--- config.mk ---
export PLATFORM = asap7
export DESIGN_NAME = axi4_lite_cmd_mst_flat
export DESIGN_NICKNAME = d
export VERILOG_FILES = /design/src/rtl/axi4_lite_cmd_mst_pkg.sv /design/src/rtl/axi4_lite_if.sv /design/src/rtl/axi4_lite_cmd_mst.sv /design/src/flat_wrapper.sv
export SDC_FILE = /design/constraint.sdc
export NUM_CORES = 1
export LEC_CHECK = 0
export ABC_AREA = 1
export CAP_MARGIN = 30
export CORE_MARGIN = 1
export CORE_UTILIZATION = 35
export CORNER = TC
export CTS_CLUSTER_SIZE = 20
export DETAILED_ROUTE_END_ITERATION = 6
export DONT_BUFFER_PORTS = 1
export PLACE_DENSITY = 0.5
export SLEW_MARGIN = 20
export SYNTH_ARGS = -nofsm -noshare
export SYNTH_HDL_FRONTEND = slang
export SYNTH_SLANG_ARGS = --single-unit
--- constraint.sdc ---
# times in ps, capacitances in fF
create_clock -name i_clk -period 493 [get_ports i_clk]
set_input_delay 49.3 -clock i_clk [delete_from_list [all_inputs] [get_ports i_clk]]
set_output_delay 49.3 -clock i_clk [all_outputs]
set_load 10 [all_outputs]
--- src/rtl/axi4_lite_cmd_mst_pkg.sv ---
// Shared types and constants for the AXI4-Lite command master.
package axi4_lite_cmd_mst_pkg;

  localparam int unsigned STATE_BIT_WIDTH = 3;
  localparam int unsigned RESP_BIT_WIDTH  = 2;

  typedef enum logic [STATE_BIT_WIDTH-1:0] {
    ST_IDLE  = 3'd0,
    ST_WR    = 3'd1,
    ST_WR_B  = 3'd2,
    ST_RD_AR = 3'd3,
    ST_RD_R  = 3'd4,
    ST_RSP   = 3'd5
  } state_t;

  localparam logic [RESP_BIT_WIDTH-1:0] RESP_OKAY   = 2'b00;
  localparam logic [RESP_BIT_WIDTH-1:0] RESP_EXOKAY = 2'b01;
  localparam logic [RESP_BIT_WIDTH-1:0] RESP_SLVERR = 2'b10;
  localparam logic [RESP_BIT_WIDTH-1:0] RESP_DECERR = 2'b11;

endpackage

--- src/rtl/axi4_lite_if.sv ---
// AXI4-Lite bundle with master and slave views.
interface axi4_lite_if #(
  parameter int unsigned ADDR_BIT_WIDTH = 32,
  parameter int unsigned DATA_BIT_WIDTH = 32
);

  localparam int unsigned STRB_BIT_WIDTH = DATA_BIT_WIDTH / 8;

  logic                      awvalid;
  logic                      awready;
  logic [ADDR_BIT_WIDTH-1:0] awaddr;
  logic [2:0]                awprot;
  logic                      wvalid;
  logic                      wready;
  logic [DATA_BIT_WIDTH-1:0] wdata;
  logic [STRB_BIT_WIDTH-1:0] wstrb;
  logic                      bvalid;
  logic                      bready;
  logic [1:0]                bresp;
  logic                      arvalid;
  logic                      arready;
  logic [ADDR_BIT_WIDTH-1:0] araddr;
  logic [2:0]                arprot;
  logic                      rvalid;
  logic                      rready;
  logic [DATA_BIT_WIDTH-1:0] rdata;
  logic [1:0]                rresp;

  modport mst_port (
    output awvalid, awaddr, awprot, wvalid, wdata, wstrb, bready,
    output arvalid, araddr, arprot, rready,
    input  awready, wready, bvalid, bresp, arready, rvalid, rdata, rresp
  );

  modport slv_port (
    input  awvalid, awaddr, awprot, wvalid, wdata, wstrb, bready,
    input  arvalid, araddr, arprot, rready,
    output awready, wready, bvalid, bresp, arready, rvalid, rdata, rresp
  );

endinterface

--- src/rtl/axi4_lite_cmd_mst.sv ---
// Single-outstanding command/response front end that issues AXI4-Lite reads and writes
// and reports the captured response and handshake latency.
module axi4_lite_cmd_mst
  import axi4_lite_cmd_mst_pkg::*;
#(
  parameter int unsigned ADDR_BIT_WIDTH    = 32,
  parameter int unsigned DATA_BIT_WIDTH    = 32,
  parameter int unsigned LAT_CNT_BIT_WIDTH = 16
) (
  input  logic                           i_clk,
  input  logic                           i_async_rst,
  input  logic                           i_cmd_valid,
  output logic                           o_cmd_ready,
  input  logic                           i_cmd_is_wr,
  input  logic [ADDR_BIT_WIDTH-1:0]      i_cmd_addr,
  input  logic [DATA_BIT_WIDTH-1:0]      i_cmd_wr_data,
  input  logic [DATA_BIT_WIDTH/8-1:0]    i_cmd_wr_strb,
  output logic                           o_rsp_valid,
  input  logic                           i_rsp_ready,
  output logic                           o_rsp_is_wr,
  output logic [DATA_BIT_WIDTH-1:0]      o_rsp_rd_data,
  output logic [RESP_BIT_WIDTH-1:0]      o_rsp_resp,
  output logic [LAT_CNT_BIT_WIDTH-1:0]   o_rsp_latency,
  axi4_lite_if.mst_port                  if_m_axi4_lite
);

  localparam int unsigned STRB_BIT_WIDTH = DATA_BIT_WIDTH / 8;

  // Only 32- and 64-bit data buses are supported.
  if (!(DATA_BIT_WIDTH == 32 || DATA_BIT_WIDTH == 64)) begin : g_bad_data_width
    $error("axi4_lite_cmd_mst: DATA_BIT_WIDTH must be 32 or 64");
  end

  typedef struct packed {
    logic                      is_wr;
    logic [ADDR_BIT_WIDTH-1:0] addr;
    logic [DATA_BIT_WIDTH-1:0] wr_data;
    logic [STRB_BIT_WIDTH-1:0] wr_strb;
  } cmd_t;

  state_t                       state_q;
  cmd_t                         cmd_q;
  logic                         awvalid_q;
  logic                         wvalid_q;
  logic                         arvalid_q;
  logic                         bready_q;
  logic                         rready_q;
  logic                         aw_done_q;
  logic                         w_done_q;
  logic [LAT_CNT_BIT_WIDTH-1:0] lat_q;
  logic                         rsp_valid_q;
  logic                         rsp_is_wr_q;
  logic [DATA_BIT_WIDTH-1:0]    rsp_rd_data_q;
  logic [RESP_BIT_WIDTH-1:0]    rsp_resp_q;
  logic [LAT_CNT_BIT_WIDTH-1:0] rsp_latency_q;

  logic                         aw_hs_c;
  logic                         w_hs_c;
  logic                         b_hs_c;
  logic                         ar_hs_c;
  logic                         r_hs_c;
  logic [LAT_CNT_BIT_WIDTH-1:0] lat_inc_c;

  assign aw_hs_c   = awvalid_q & if_m_axi4_lite.awready;
  assign w_hs_c    = wvalid_q  & if_m_axi4_lite.wready;
  assign b_hs_c    = bready_q  & if_m_axi4_lite.bvalid;
  assign ar_hs_c   = arvalid_q & if_m_axi4_lite.arready;
  assign r_hs_c    = rready_q  & if_m_axi4_lite.rvalid;
  // Latency value including the current cycle; the B/R capture takes this one.
  assign lat_inc_c = (&lat_q) ? lat_q : lat_q + LAT_CNT_BIT_WIDTH'(1);

  always_ff @(posedge i_clk or posedge i_async_rst) begin
    if (i_async_rst) begin
      state_q       <= ST_IDLE;
      cmd_q         <= '0;
      awvalid_q     <= 1'b0;
      wvalid_q      <= 1'b0;
      arvalid_q     <= 1'b0;
      bready_q      <= 1'b0;
      rready_q      <= 1'b0;
      aw_done_q     <= 1'b0;
      w_done_q      <= 1'b0;
      lat_q         <= '0;
      rsp_valid_q   <= 1'b0;
      rsp_is_wr_q   <= 1'b0;
      rsp_rd_data_q <= '0;
      rsp_resp_q    <= RESP_OKAY;
      rsp_latency_q <= '0;
    end else begin
      case (state_q)
        ST_IDLE: begin
          if (i_cmd_valid) begin
            cmd_q     <= '{is_wr:   i_cmd_is_wr,
                           addr:    i_cmd_addr,
                           wr_data: i_cmd_wr_data,
                           wr_strb: i_cmd_wr_strb};
            lat_q     <= LAT_CNT_BIT_WIDTH'(1);
            aw_done_q <= 1'b0;
            w_done_q  <= 1'b0;
            if (i_cmd_is_wr) begin
              awvalid_q <= 1'b1;
              wvalid_q  <= 1'b1;
              state_q   <= ST_WR;
            end else begin
              arvalid_q <= 1'b1;
              state_q   <= ST_RD_AR;
            end
          end
        end

        // AW and W complete independently, in either order or together.
        ST_WR: begin
          lat_q <= lat_inc_c;
          if (aw_hs_c) begin
            awvalid_q <= 1'b0;
            aw_done_q <= 1'b1;
          end
          if (w_hs_c) begin
            wvalid_q <= 1'b0;
            w_done_q <= 1'b1;
          end
          if ((aw_done_q | aw_hs_c) && (w_done_q | w_hs_c)) begin
            bready_q <= 1'b1;
            state_q  <= ST_WR_B;
          end
        end

        ST_WR_B: begin
          lat_q <= lat_inc_c;
          if (b_hs_c) begin
            bready_q      <= 1'b0;
            rsp_valid_q   <= 1'b1;
            rsp_is_wr_q   <= cmd_q.is_wr;
            rsp_rd_data_q <= '0;
            rsp_resp_q    <= if_m_axi4_lite.bresp;
            rsp_latency_q <= lat_inc_c;
            state_q       <= ST_RSP;
          end
        end

        ST_RD_AR: begin
          lat_q <= lat_inc_c;
          if (ar_hs_c) begin
            arvalid_q <= 1'b0;
            rready_q  <= 1'b1;
            state_q   <= ST_RD_R;
          end
        end

        ST_RD_R: begin
          lat_q <= lat_inc_c;
          if (r_hs_c) begin
            rready_q      <= 1'b0;
            rsp_valid_q   <= 1'b1;
            rsp_is_wr_q   <= cmd_q.is_wr;
            rsp_rd_data_q <= if_m_axi4_lite.rdata;
            rsp_resp_q    <= if_m_axi4_lite.rresp;
            rsp_latency_q <= lat_inc_c;
            state_q       <= ST_RSP;
          end
        end

        ST_RSP: begin
          if (i_rsp_ready) begin
            rsp_valid_q <= 1'b0;
            state_q     <= ST_IDLE;
          end
        end

        default: state_q <= ST_IDLE;
      endcase
    end
  end

  // Ready decodes state only, so it reacts to reset without a clock edge.
  assign o_cmd_ready   = (state_q == ST_IDLE);
  assign o_rsp_valid   = rsp_valid_q;
  assign o_rsp_is_wr   = rsp_is_wr_q;
  assign o_rsp_rd_data = rsp_rd_data_q;
  assign o_rsp_resp    = rsp_resp_q;
  assign o_rsp_latency = rsp_latency_q;

  assign if_m_axi4_lite.awvalid = awvalid_q;
  assign if_m_axi4_lite.awaddr  = cmd_q.addr;
  assign if_m_axi4_lite.awprot  = 3'b000;
  assign if_m_axi4_lite.wvalid  = wvalid_q;
  assign if_m_axi4_lite.wdata   = cmd_q.wr_data;
  assign if_m_axi4_lite.wstrb   = cmd_q.wr_strb;
  assign if_m_axi4_lite.bready  = bready_q;
  assign if_m_axi4_lite.arvalid = arvalid_q;
  assign if_m_axi4_lite.araddr  = cmd_q.addr;
  assign if_m_axi4_lite.arprot  = 3'b000;
  assign if_m_axi4_lite.rready  = rready_q;

endmodule

--- src/flat_wrapper.sv ---
// flat-port wrapper written by rule: the top's interface ports become plain ports
module axi4_lite_cmd_mst_flat import axi4_lite_cmd_mst_pkg::*;
#(
  parameter int unsigned ADDR_BIT_WIDTH    = 32,
  parameter int unsigned DATA_BIT_WIDTH    = 32,
  parameter int unsigned LAT_CNT_BIT_WIDTH = 16
)
  (i_clk, i_async_rst, i_cmd_valid, o_cmd_ready, i_cmd_is_wr, i_cmd_addr, i_cmd_wr_data, i_cmd_wr_strb, o_rsp_valid, i_rsp_ready, o_rsp_is_wr, o_rsp_rd_data, o_rsp_resp, o_rsp_latency, if_m_axi4_lite_awvalid, if_m_axi4_lite_awaddr, if_m_axi4_lite_awprot, if_m_axi4_lite_wvalid, if_m_axi4_lite_wdata, if_m_axi4_lite_wstrb, if_m_axi4_lite_bready, if_m_axi4_lite_arvalid, if_m_axi4_lite_araddr, if_m_axi4_lite_arprot, if_m_axi4_lite_rready, if_m_axi4_lite_awready, if_m_axi4_lite_wready, if_m_axi4_lite_bvalid, if_m_axi4_lite_bresp, if_m_axi4_lite_arready, if_m_axi4_lite_rvalid, if_m_axi4_lite_rdata, if_m_axi4_lite_rresp);
  axi4_lite_if #(.ADDR_BIT_WIDTH(ADDR_BIT_WIDTH), .DATA_BIT_WIDTH(DATA_BIT_WIDTH)) if_m_axi4_lite_i ();
  input  logic i_clk;
  input  logic i_async_rst;
  input  logic i_cmd_valid;
  output logic o_cmd_ready;
  input  logic i_cmd_is_wr;
  input  logic [ADDR_BIT_WIDTH-1:0] i_cmd_addr;
  input  logic [DATA_BIT_WIDTH-1:0] i_cmd_wr_data;
  input  logic [DATA_BIT_WIDTH/8-1:0] i_cmd_wr_strb;
  output logic o_rsp_valid;
  input  logic i_rsp_ready;
  output logic o_rsp_is_wr;
  output logic [DATA_BIT_WIDTH-1:0] o_rsp_rd_data;
  output logic [RESP_BIT_WIDTH-1:0] o_rsp_resp;
  output logic [LAT_CNT_BIT_WIDTH-1:0] o_rsp_latency;
  output wire logic [$bits(if_m_axi4_lite_i.awvalid)-1:0] if_m_axi4_lite_awvalid;
  output wire logic [$bits(if_m_axi4_lite_i.awaddr)-1:0] if_m_axi4_lite_awaddr;
  output wire logic [$bits(if_m_axi4_lite_i.awprot)-1:0] if_m_axi4_lite_awprot;
  output wire logic [$bits(if_m_axi4_lite_i.wvalid)-1:0] if_m_axi4_lite_wvalid;
  output wire logic [$bits(if_m_axi4_lite_i.wdata)-1:0] if_m_axi4_lite_wdata;
  output wire logic [$bits(if_m_axi4_lite_i.wstrb)-1:0] if_m_axi4_lite_wstrb;
  output wire logic [$bits(if_m_axi4_lite_i.bready)-1:0] if_m_axi4_lite_bready;
  output wire logic [$bits(if_m_axi4_lite_i.arvalid)-1:0] if_m_axi4_lite_arvalid;
  output wire logic [$bits(if_m_axi4_lite_i.araddr)-1:0] if_m_axi4_lite_araddr;
  output wire logic [$bits(if_m_axi4_lite_i.arprot)-1:0] if_m_axi4_lite_arprot;
  output wire logic [$bits(if_m_axi4_lite_i.rready)-1:0] if_m_axi4_lite_rready;
  input wire logic [$bits(if_m_axi4_lite_i.awready)-1:0] if_m_axi4_lite_awready;
  input wire logic [$bits(if_m_axi4_lite_i.wready)-1:0] if_m_axi4_lite_wready;
  input wire logic [$bits(if_m_axi4_lite_i.bvalid)-1:0] if_m_axi4_lite_bvalid;
  input wire logic [$bits(if_m_axi4_lite_i.bresp)-1:0] if_m_axi4_lite_bresp;
  input wire logic [$bits(if_m_axi4_lite_i.arready)-1:0] if_m_axi4_lite_arready;
  input wire logic [$bits(if_m_axi4_lite_i.rvalid)-1:0] if_m_axi4_lite_rvalid;
  input wire logic [$bits(if_m_axi4_lite_i.rdata)-1:0] if_m_axi4_lite_rdata;
  input wire logic [$bits(if_m_axi4_lite_i.rresp)-1:0] if_m_axi4_lite_rresp;
  assign if_m_axi4_lite_awvalid = if_m_axi4_lite_i.awvalid;
  assign if_m_axi4_lite_awaddr = if_m_axi4_lite_i.awaddr;
  assign if_m_axi4_lite_awprot = if_m_axi4_lite_i.awprot;
  assign if_m_axi4_lite_wvalid = if_m_axi4_lite_i.wvalid;
  assign if_m_axi4_lite_wdata = if_m_axi4_lite_i.wdata;
  assign if_m_axi4_lite_wstrb = if_m_axi4_lite_i.wstrb;
  assign if_m_axi4_lite_bready = if_m_axi4_lite_i.bready;
  assign if_m_axi4_lite_arvalid = if_m_axi4_lite_i.arvalid;
  assign if_m_axi4_lite_araddr = if_m_axi4_lite_i.araddr;
  assign if_m_axi4_lite_arprot = if_m_axi4_lite_i.arprot;
  assign if_m_axi4_lite_rready = if_m_axi4_lite_i.rready;
  assign if_m_axi4_lite_i.awready = if_m_axi4_lite_awready;
  assign if_m_axi4_lite_i.wready = if_m_axi4_lite_wready;
  assign if_m_axi4_lite_i.bvalid = if_m_axi4_lite_bvalid;
  assign if_m_axi4_lite_i.bresp = if_m_axi4_lite_bresp;
  assign if_m_axi4_lite_i.arready = if_m_axi4_lite_arready;
  assign if_m_axi4_lite_i.rvalid = if_m_axi4_lite_rvalid;
  assign if_m_axi4_lite_i.rdata = if_m_axi4_lite_rdata;
  assign if_m_axi4_lite_i.rresp = if_m_axi4_lite_rresp;
  axi4_lite_cmd_mst #(.ADDR_BIT_WIDTH(ADDR_BIT_WIDTH), .DATA_BIT_WIDTH(DATA_BIT_WIDTH), .LAT_CNT_BIT_WIDTH(LAT_CNT_BIT_WIDTH)) u_core (.i_clk(i_clk), .i_async_rst(i_async_rst), .i_cmd_valid(i_cmd_valid), .o_cmd_ready(o_cmd_ready), .i_cmd_is_wr(i_cmd_is_wr), .i_cmd_addr(i_cmd_addr), .i_cmd_wr_data(i_cmd_wr_data), .i_cmd_wr_strb(i_cmd_wr_strb), .o_rsp_valid(o_rsp_valid), .i_rsp_ready(i_rsp_ready), .o_rsp_is_wr(o_rsp_is_wr), .o_rsp_rd_data(o_rsp_rd_data), .o_rsp_resp(o_rsp_resp), .o_rsp_latency(o_rsp_latency), .if_m_axi4_lite(if_m_axi4_lite_i));
endmodule
==> results by group, run 1 <==
Drt
  • M3 wire len: 1170 um
  • Initial DRC count: 154
  • Vias per cell: 6.22
  • Remaining DRCs: 0
  • TritonRoute pass-1 iters: 3
  • DR vias: 8134
  • M2 WL: 973 um
  • Wirelength per Cell: 1.97 um
  • Wire length on M4: 288 um
  • Final ANT Viol Nets: 0
  • Final WL: 2580 um

Critical path
  • Required @ worst endpoint: 444 ps
  • Crit. End Element: primary output
  • Worst path arrival time: 412 ps
  • Crit path kind: register to primary output
  • CP Launch Type: register
  • Reg2Reg Depth: 6
  • Critical Path Fanout Max: 61

Placed design
  • Routability congestion estimate: 0.544
  • HPWL Detailed: 1730 um
  • Dpl ws: 105 ps
  • IO Port Bufs: 0

Yosys
  • Post-synth ARST share: 100%
  • Top cell type by total area after synthesis: DFFASRHQNx1
  • Syn Inst Count: 871
  • Yosys warns: 1
  • Count of cell types in the netlist: 32
  • Main synth FF type: DFFASRHQNx1
  • Yosys reg bits: 147
  • Post-synth top area share: 46.7%
  • Largest cells by area after synthesis: DFFASRHQNx1 (47%), BUFx2 (7.3%), OAI21x1 (7.2%), NAND2x1 (6.7%), AO21x2 (5.9%)
  • Syn avg cell area: 0.137 um^2
  • Seq/Total Area, Yosys: 46.7%
  • Synth Cell Area: 119 um^2

Global routing
  • Remaining global-route overflow: 0
  • Largest net degree at the start of global routing: 113
  • Vias in the first global route: 7456
  • First-pass GRT wire length: 3880 um
  • Total GRT Usage: 7.47%

Die
  • Total die area: 419 um^2
  • Die X: 20.5 um
  • Cell row count: 68
  • IO Pins: 278
  • Initial core utilization: 35.3%
  • Die Height: 20.5 um
  • Core area: 338 um^2

Power
  • Total Power: 2.41 mW
  • Worst IR Drop VDD: 0.00402 V
  • Leak pwr: 103 nW
  • Pwr dens: 17100 nW/um^2

Clock network
  • Resized cells post-CTS: 0
  • TritonCTS clock tree: built
  • Total CTS buffers: 17
  • Clock Latency Late Sink: 87 ps
  • CTS Sinks: 147
  • H-tree Lvls: 4
  • CTS max path bufs: 2
  • Clk root buf: BUFx4
  • Clk pin slew, worst setup/hold paths: 17 ps

Timing
  • Slew HR: 30.0%
  • Setup Skew: 6.43 ps
  • Final setup fails: 0
  • Worst-margin pin slew: 224 ps
  • Setup Total Neg Slack: 0 ps
  • Final Critical Period: 462 ps
  • RSZ-0062 raised after global routing: no
  • Worst hold slack: 0.155 ps
  • Tcrit/Tclk final: 93.6%
  • Hold Fails Final Rpt: 0
  • Fmax achieved: 2170 MHz
  • Pins Over Slew Limit: 0
  • Final WS setup: 31.4 ps

Job
  • Max cap viols: 0

Cells and area
  • Share of layout cells above drive strength 1: 35.0%
  • Ant. Diodes: 0
  • Synthesis-to-layout area growth: 17.9%
  • Final Net Count: 1273

Worst hold path
  • Hold Path Class: primary input to asynchronous set/reset pin

Outcome
  • Status: completed
[worst paths after layout]
kind	from	endpoint	slack, ps
min in group i_clk	i_cmd_valid	u_core.cmd_q[68]$_DFFE_PP0P_	9
max in group asynchronous	i_async_rst	u_core.o_rsp_latency[2]$_DFFE_PP0P_	426
hold reg to reg	u_core.cmd_q[68]$_DFFE_PP0P_	u_core.o_rsp_is_wr$_DFFE_PP0P_	57
setup reg to reg	u_core.state_q[0]$_DFFE_PP0P_	u_core.if_m_axi4_lite.wdata[10]$_DFFE_PP0P_	63
setup / recovery	u_core.state_q[0]$_DFFE_PP0P_	o_cmd_ready	31
hold / removal	i_async_rst	u_core.lat_q[9]$_DFFE_PP0P_	0.2
[synthesized netlist by cell type, types with 9 or more instances]
cell / count
BUFx12f: 13
OAI21x1: 74
INVx1: 151
BUFx2: 120
AOI21x1: 13
AND3x1: 73
BUFx6f: 9
AO21x1: 15
NOR2x1: 26
NAND2x1: 91
DFFASRHQNx1: 147
OA21x2: 9
AO21x2: 69
NAND3x1: 12
AND2x2: 16
[power breakdown]
| group | leakage [nW] | internal [mW] | switching [mW] | total [mW] |
|---|---|---|---|---|
| Sequential | 23.7 | 0.554 | 0.0992 | 0.653 |
| Combinational | 72.3 | 0.336 | 1.09 | 1.43 |
| Clock | 7.11 | 0.188 | 0.138 | 0.327 |
| Total | 103 | 1.08 | 1.33 | 2.41 |
[timing repair]
action                     CTS  global route
hold endpoints to repair   146            25
setup buffers                0             0
hold buffers               211            47
setup endpoints to repair    0             0
[sequential cells by signal, summed over array words and instances (netlist names)]
register	count
u_core.aw_done_q	1
u_core.cmd_q	1
u_core.if_m_axi4_lite.araddr	32
u_core.if_m_axi4_lite.arvalid	1
u_core.if_m_axi4_lite.awvalid	1
u_core.if_m_axi4_lite.bready	1
u_core.if_m_axi4_lite.rready	1
u_core.if_m_axi4_lite.wdata	32
u_core.if_m_axi4_lite.wstrb	4
u_core.if_m_axi4_lite.wvalid	1
u_core.lat_q	16
u_core.o_rsp_is_wr	1
u_core.o_rsp_latency	16
u_core.o_rsp_rd_data	32
u_core.o_rsp_resp	2
u_core.o_rsp_valid	1
u_core.state_q	3
u_core.w_done_q	1
[through the flow]
step	util (%)	instance area, um^2	instances
after detailed placement	34.6	117	1018
after global placement	34.6	117	1018
after floorplan	-	126	1022
after CTS	40.6	137	1260
after global routing	41.6	141	1307
final	41.6	141	1307
[layer usage]
layer / global-route usage [%] / share of wire [%] / up-vias
M7: 0 / 0 / -
M6: 0 / 0 / 0
M5: 2.93 / 5.6 / 0
M4: 3.31 / 11 / 205
M3: 14.0 / 45 / 496
M2: 16.7 / 38 / 4416
M1: - / - / 3017
[cells in the final DEF, fill, tap and decap left out, types with 3 or more instances in the layout]
cell	Yosys	layout
DFFASRHQNx1	147	147
OAI21x1	74	74
INVx3	1	5
INVx2	3	3
OA21x2	9	9
NAND2x1	91	91
AND2x2	16	16
INVx4	1	5
BUFx10	0	19
BUFx2	120	260
AOI21x1	13	13
AO21x1	15	15
NOR2x1	26	26
AO21x2	69	69
NAND2x2	5	5
INVx1	151	150
NOR2x2	6	6
NAND3x1	12	12
TIELOx1	1	6
BUFx6f	9	3
AND3x1	73	73
TIEHIx1	1	147
BUFx8	0	3
[worst max-delay path, stage by stage, from the launching register on]
cell,delay (ps)
DFFASRHQNx1,120
NAND2x2,50
NOR2x2,47
BUFx6f,43
[logic make-up after synthesis]
group / Yosys count / synth area share, %
AOI/OAI and AO/OA: 182 / 16.5
buffers and inverters: 303 / 17.5
DFF: 147 / 46.7
other: 2 / 0.0733
and+or+nand+nor: 237 / 19.2
[cell type report]
cell class / count / area, um^2
tie cells: 153 / 6.69
clock inverters: 7 / 0.554
well taps: 136 / 3.97
repair buffers: 263 / 19.5
fillers: 1779 / 197
multi-input cells: 419 / 42.6
clock buffers: 24 / 4.45
flip-flops and latches: 147 / 55.7
inverters: 158 / 7.25
No activity file was read; power rests on OpenSTA's default activity.
==> run 2, diff against run 1 <==
CORE_ASPECT_RATIO = 1.5   (was not set)
CTS_BUF_LIST = BUFx4_ASAP7_75t_R BUFx8_ASAP7_75t_R   (was not set)
clock period = 451 ps   (was 493 ps; I/O delays follow)
==> results by group, run 2 (synthesized netlist as in run 1, its figures left out) <==
Critical path
  • R2r startpoint: u_core.state_q[2]$_DFFE_PP0P_
  • Required @ worst endpoint: 406 ps (-38 ps)
  • Critical Path Fanout Max: 38 (-38%)
  • R2r setup slk: 92 ps (+28 ps)
  • CP startpoint: u_core.state_q[1]$_DFFE_PP0P_
  • Reg2Reg Depth: 8 (+2)
  • Reg2reg end: u_core.o_rsp_rd_data[26]$_DFFE_PP0P_
  • Worst path arrival time: 326 ps (-86 ps)
  • Crit. End Element: primary output
  • Crit path kind: register to primary output
  • CP Launch Type: register

Drt
  • Wire length on M4: 299 um (+3.8%)
  • Vias per cell: 6.18 (-0.62%)
  • DR vias: 7700 (-5.3%)
  • M2 WL: 918 um (-5.7%)
  • Final ANT Viol Nets: 0 (unchanged)
  • M3 wire len: 1290 um (+10%)
  • Final WL: 2660 um (+3.1%)
  • Wirelength per Cell: 2.14 um (+8.2%)
  • DR top layer: M5
  • Initial DRC count: 143 (-7.1%)
  • TritonRoute pass-1 iters: 3 (unchanged)
  • Remaining DRCs: 0 (unchanged)

Clock network
  • Clock Latency Late Sink: 67 ps (-20 ps)
  • # Post-CTS Setup Buffers: 0 (unchanged)
  • Number of hold buffers added after cts: 160 (-24%)
  • Clk pin slew, worst setup/hold paths: 18 ps (about the same)
  • TritonCTS clock tree: built
  • CTS Sinks: 147 (unchanged)
  • Total CTS buffers: 17 (unchanged)
  • Clk root buf: BUFx8
  • Resized cells post-CTS: 0 (unchanged)
  • H-tree Lvls: 4 (unchanged)
  • CTS max path bufs: 2 (unchanged)

Cells and area
  • Commonest non-fill, non-tap cell in the layout: BUFx2
  • Synthesis-to-layout area growth: 13.2%
  • Post-Layout Cell Count: 1245 (-4.7%)
  • Most frequent cells in the layout: BUFx2 (160), INVx1 (150), DFFASRHQNx1 (147), TIEHIx1 (147), NAND2x1 (91)
  • Share of layout cells above drive strength 1: 29.5% (-5.5 points)
  • Final core utilization: 40.2% (-1.5 points)
  • Ant. Diodes: 0 (unchanged)
  • Final Net Count: 1180 (-7.3%)

Global routing
  • Total GRT Usage: 7.61% (+0.14 points)
  • Largest net degree at the start of global routing: 72 (-36%)
  • First-pass GRT wire length: 3980 um (+2.6%)
  • Vias in the first global route: 7263 (-2.6%)
  • Remaining global-route overflow: 0 (unchanged)

Worst hold path
  • Hold Path Class: primary input to register
  • Hold Crit Start: if_m_axi4_lite_rvalid
  • Worst Hold Depth: 3
  • WHS Endpoint: u_core.if_m_axi4_lite.rready$_DFFE_PP0P_

Timing
  • RSZ-0062 raised after global routing: no
  • Tcrit/Tclk final: 82.3%
  • Pins Over Slew Limit: 0 (unchanged)
  • Final WS setup: 79.9 ps (+48.6 ps)
  • Slew HR: 35.8% (+5.8 points)
  • Setup Total Neg Slack: 0 ps (unchanged)
  • Final Critical Period: 371 ps
  • Hold Fails Final Rpt: 0 (unchanged)
  • Final setup fails: 0 (unchanged)
  • Fmax achieved: 2690 MHz
  • Setup Skew: 5.46 ps (-0.966 ps)
  • Worst-margin pin slew: 205 ps (-18.6 ps)

Die
  • Core area: 336 um^2 (-0.49%)
  • Die Height: 24.6 um (+20%)
  • Total die area: 420 um^2 (+0.36%)
  • IO Pins: 278 (unchanged)
  • Initial core utilization: 35.5% (+0.17 points)
  • Die X: 17.1 um (-17%)
  • Cell row count: 83 (+22%)

Placed design
  • Placed insts: 1053 (+3.4%)
  • Dpl ws: 108 ps (+3.39 ps)
  • Routability congestion estimate: 0.546 (+0.33%)
  • HPWL Detailed: 1890 um (+8.7%)
  • IO Port Bufs: 0 (unchanged)

Power
  • Worst IR Drop VDD: 0.00866 V (+120%)
  • Leak pwr: 91.7 nW (-11%)
  • Total Power: 2.53 mW (+4.9%)
  • Pwr dens: 18700 nW/um^2 (+9.2%)

Job
  • Max cap viols: 0 (unchanged)

Outcome
  • Status: completed
[run 2: how the worst max path moves through the flow]
stage / end / cells after the start / slack, ps
floorplan: u_core.aw_done_q$_DFFE_PP0P_ / 1 / 8
global placement: u_core.o_rsp_rd_data[16]$_DFFE_PP0P_ / 7 / 111
detailed placement: u_core.o_rsp_rd_data[13]$_DFFE_PP0P_ / 7 / 108
CTS: o_cmd_ready / 3 / 78
global route: o_cmd_ready / 3 / 64
finish: o_cmd_ready / 3 / 80
[run 2: critical path: stages, from the launching register on]
cell	delay, ps
DFFASRHQNx1	99
NAND2x2	46
NOR2x2	35
BUFx3	62
[run 2: power breakdown]
| group | total [mW] | internal (mW) | switching (mW) |
|---|---|---|---|
| clock | 0.319 | 0.148 | 0.172 |
| combinational | 1.50 | 0.313 | 1.19 |
| sequential | 0.708 | 0.604 | 0.104 |
[run 2: layout make-up]
type,instances,area [um^2]
fill,1740,201
clock buffer,17,2.97
inverter,158,7.25
clock inverter,15,2.36
sequential,147,55.7
tap,166,4.84
timing repair buffer,170,12.7
multi-input combinational,419,42.6
tie,153,6.69
[run 2: stage by stage]
stage | hold slack, ps | area (um^2)
final | 5.28 | 135
after global routing | 0.343 | 135
after CTS | 0.0295 | 135
after detailed placement | 52.8 | 118
after global placement | 52.4 | 118
after floorplan | 51.8 | 126
[run 2: per-layer routing]
layer,up-vias,GRT usage (%)
M1,2832,-
M5,0,3.27
M4,173,3.54
M6,0,0
M2,4243,15.4
M7,-,0
M3,452,15.3
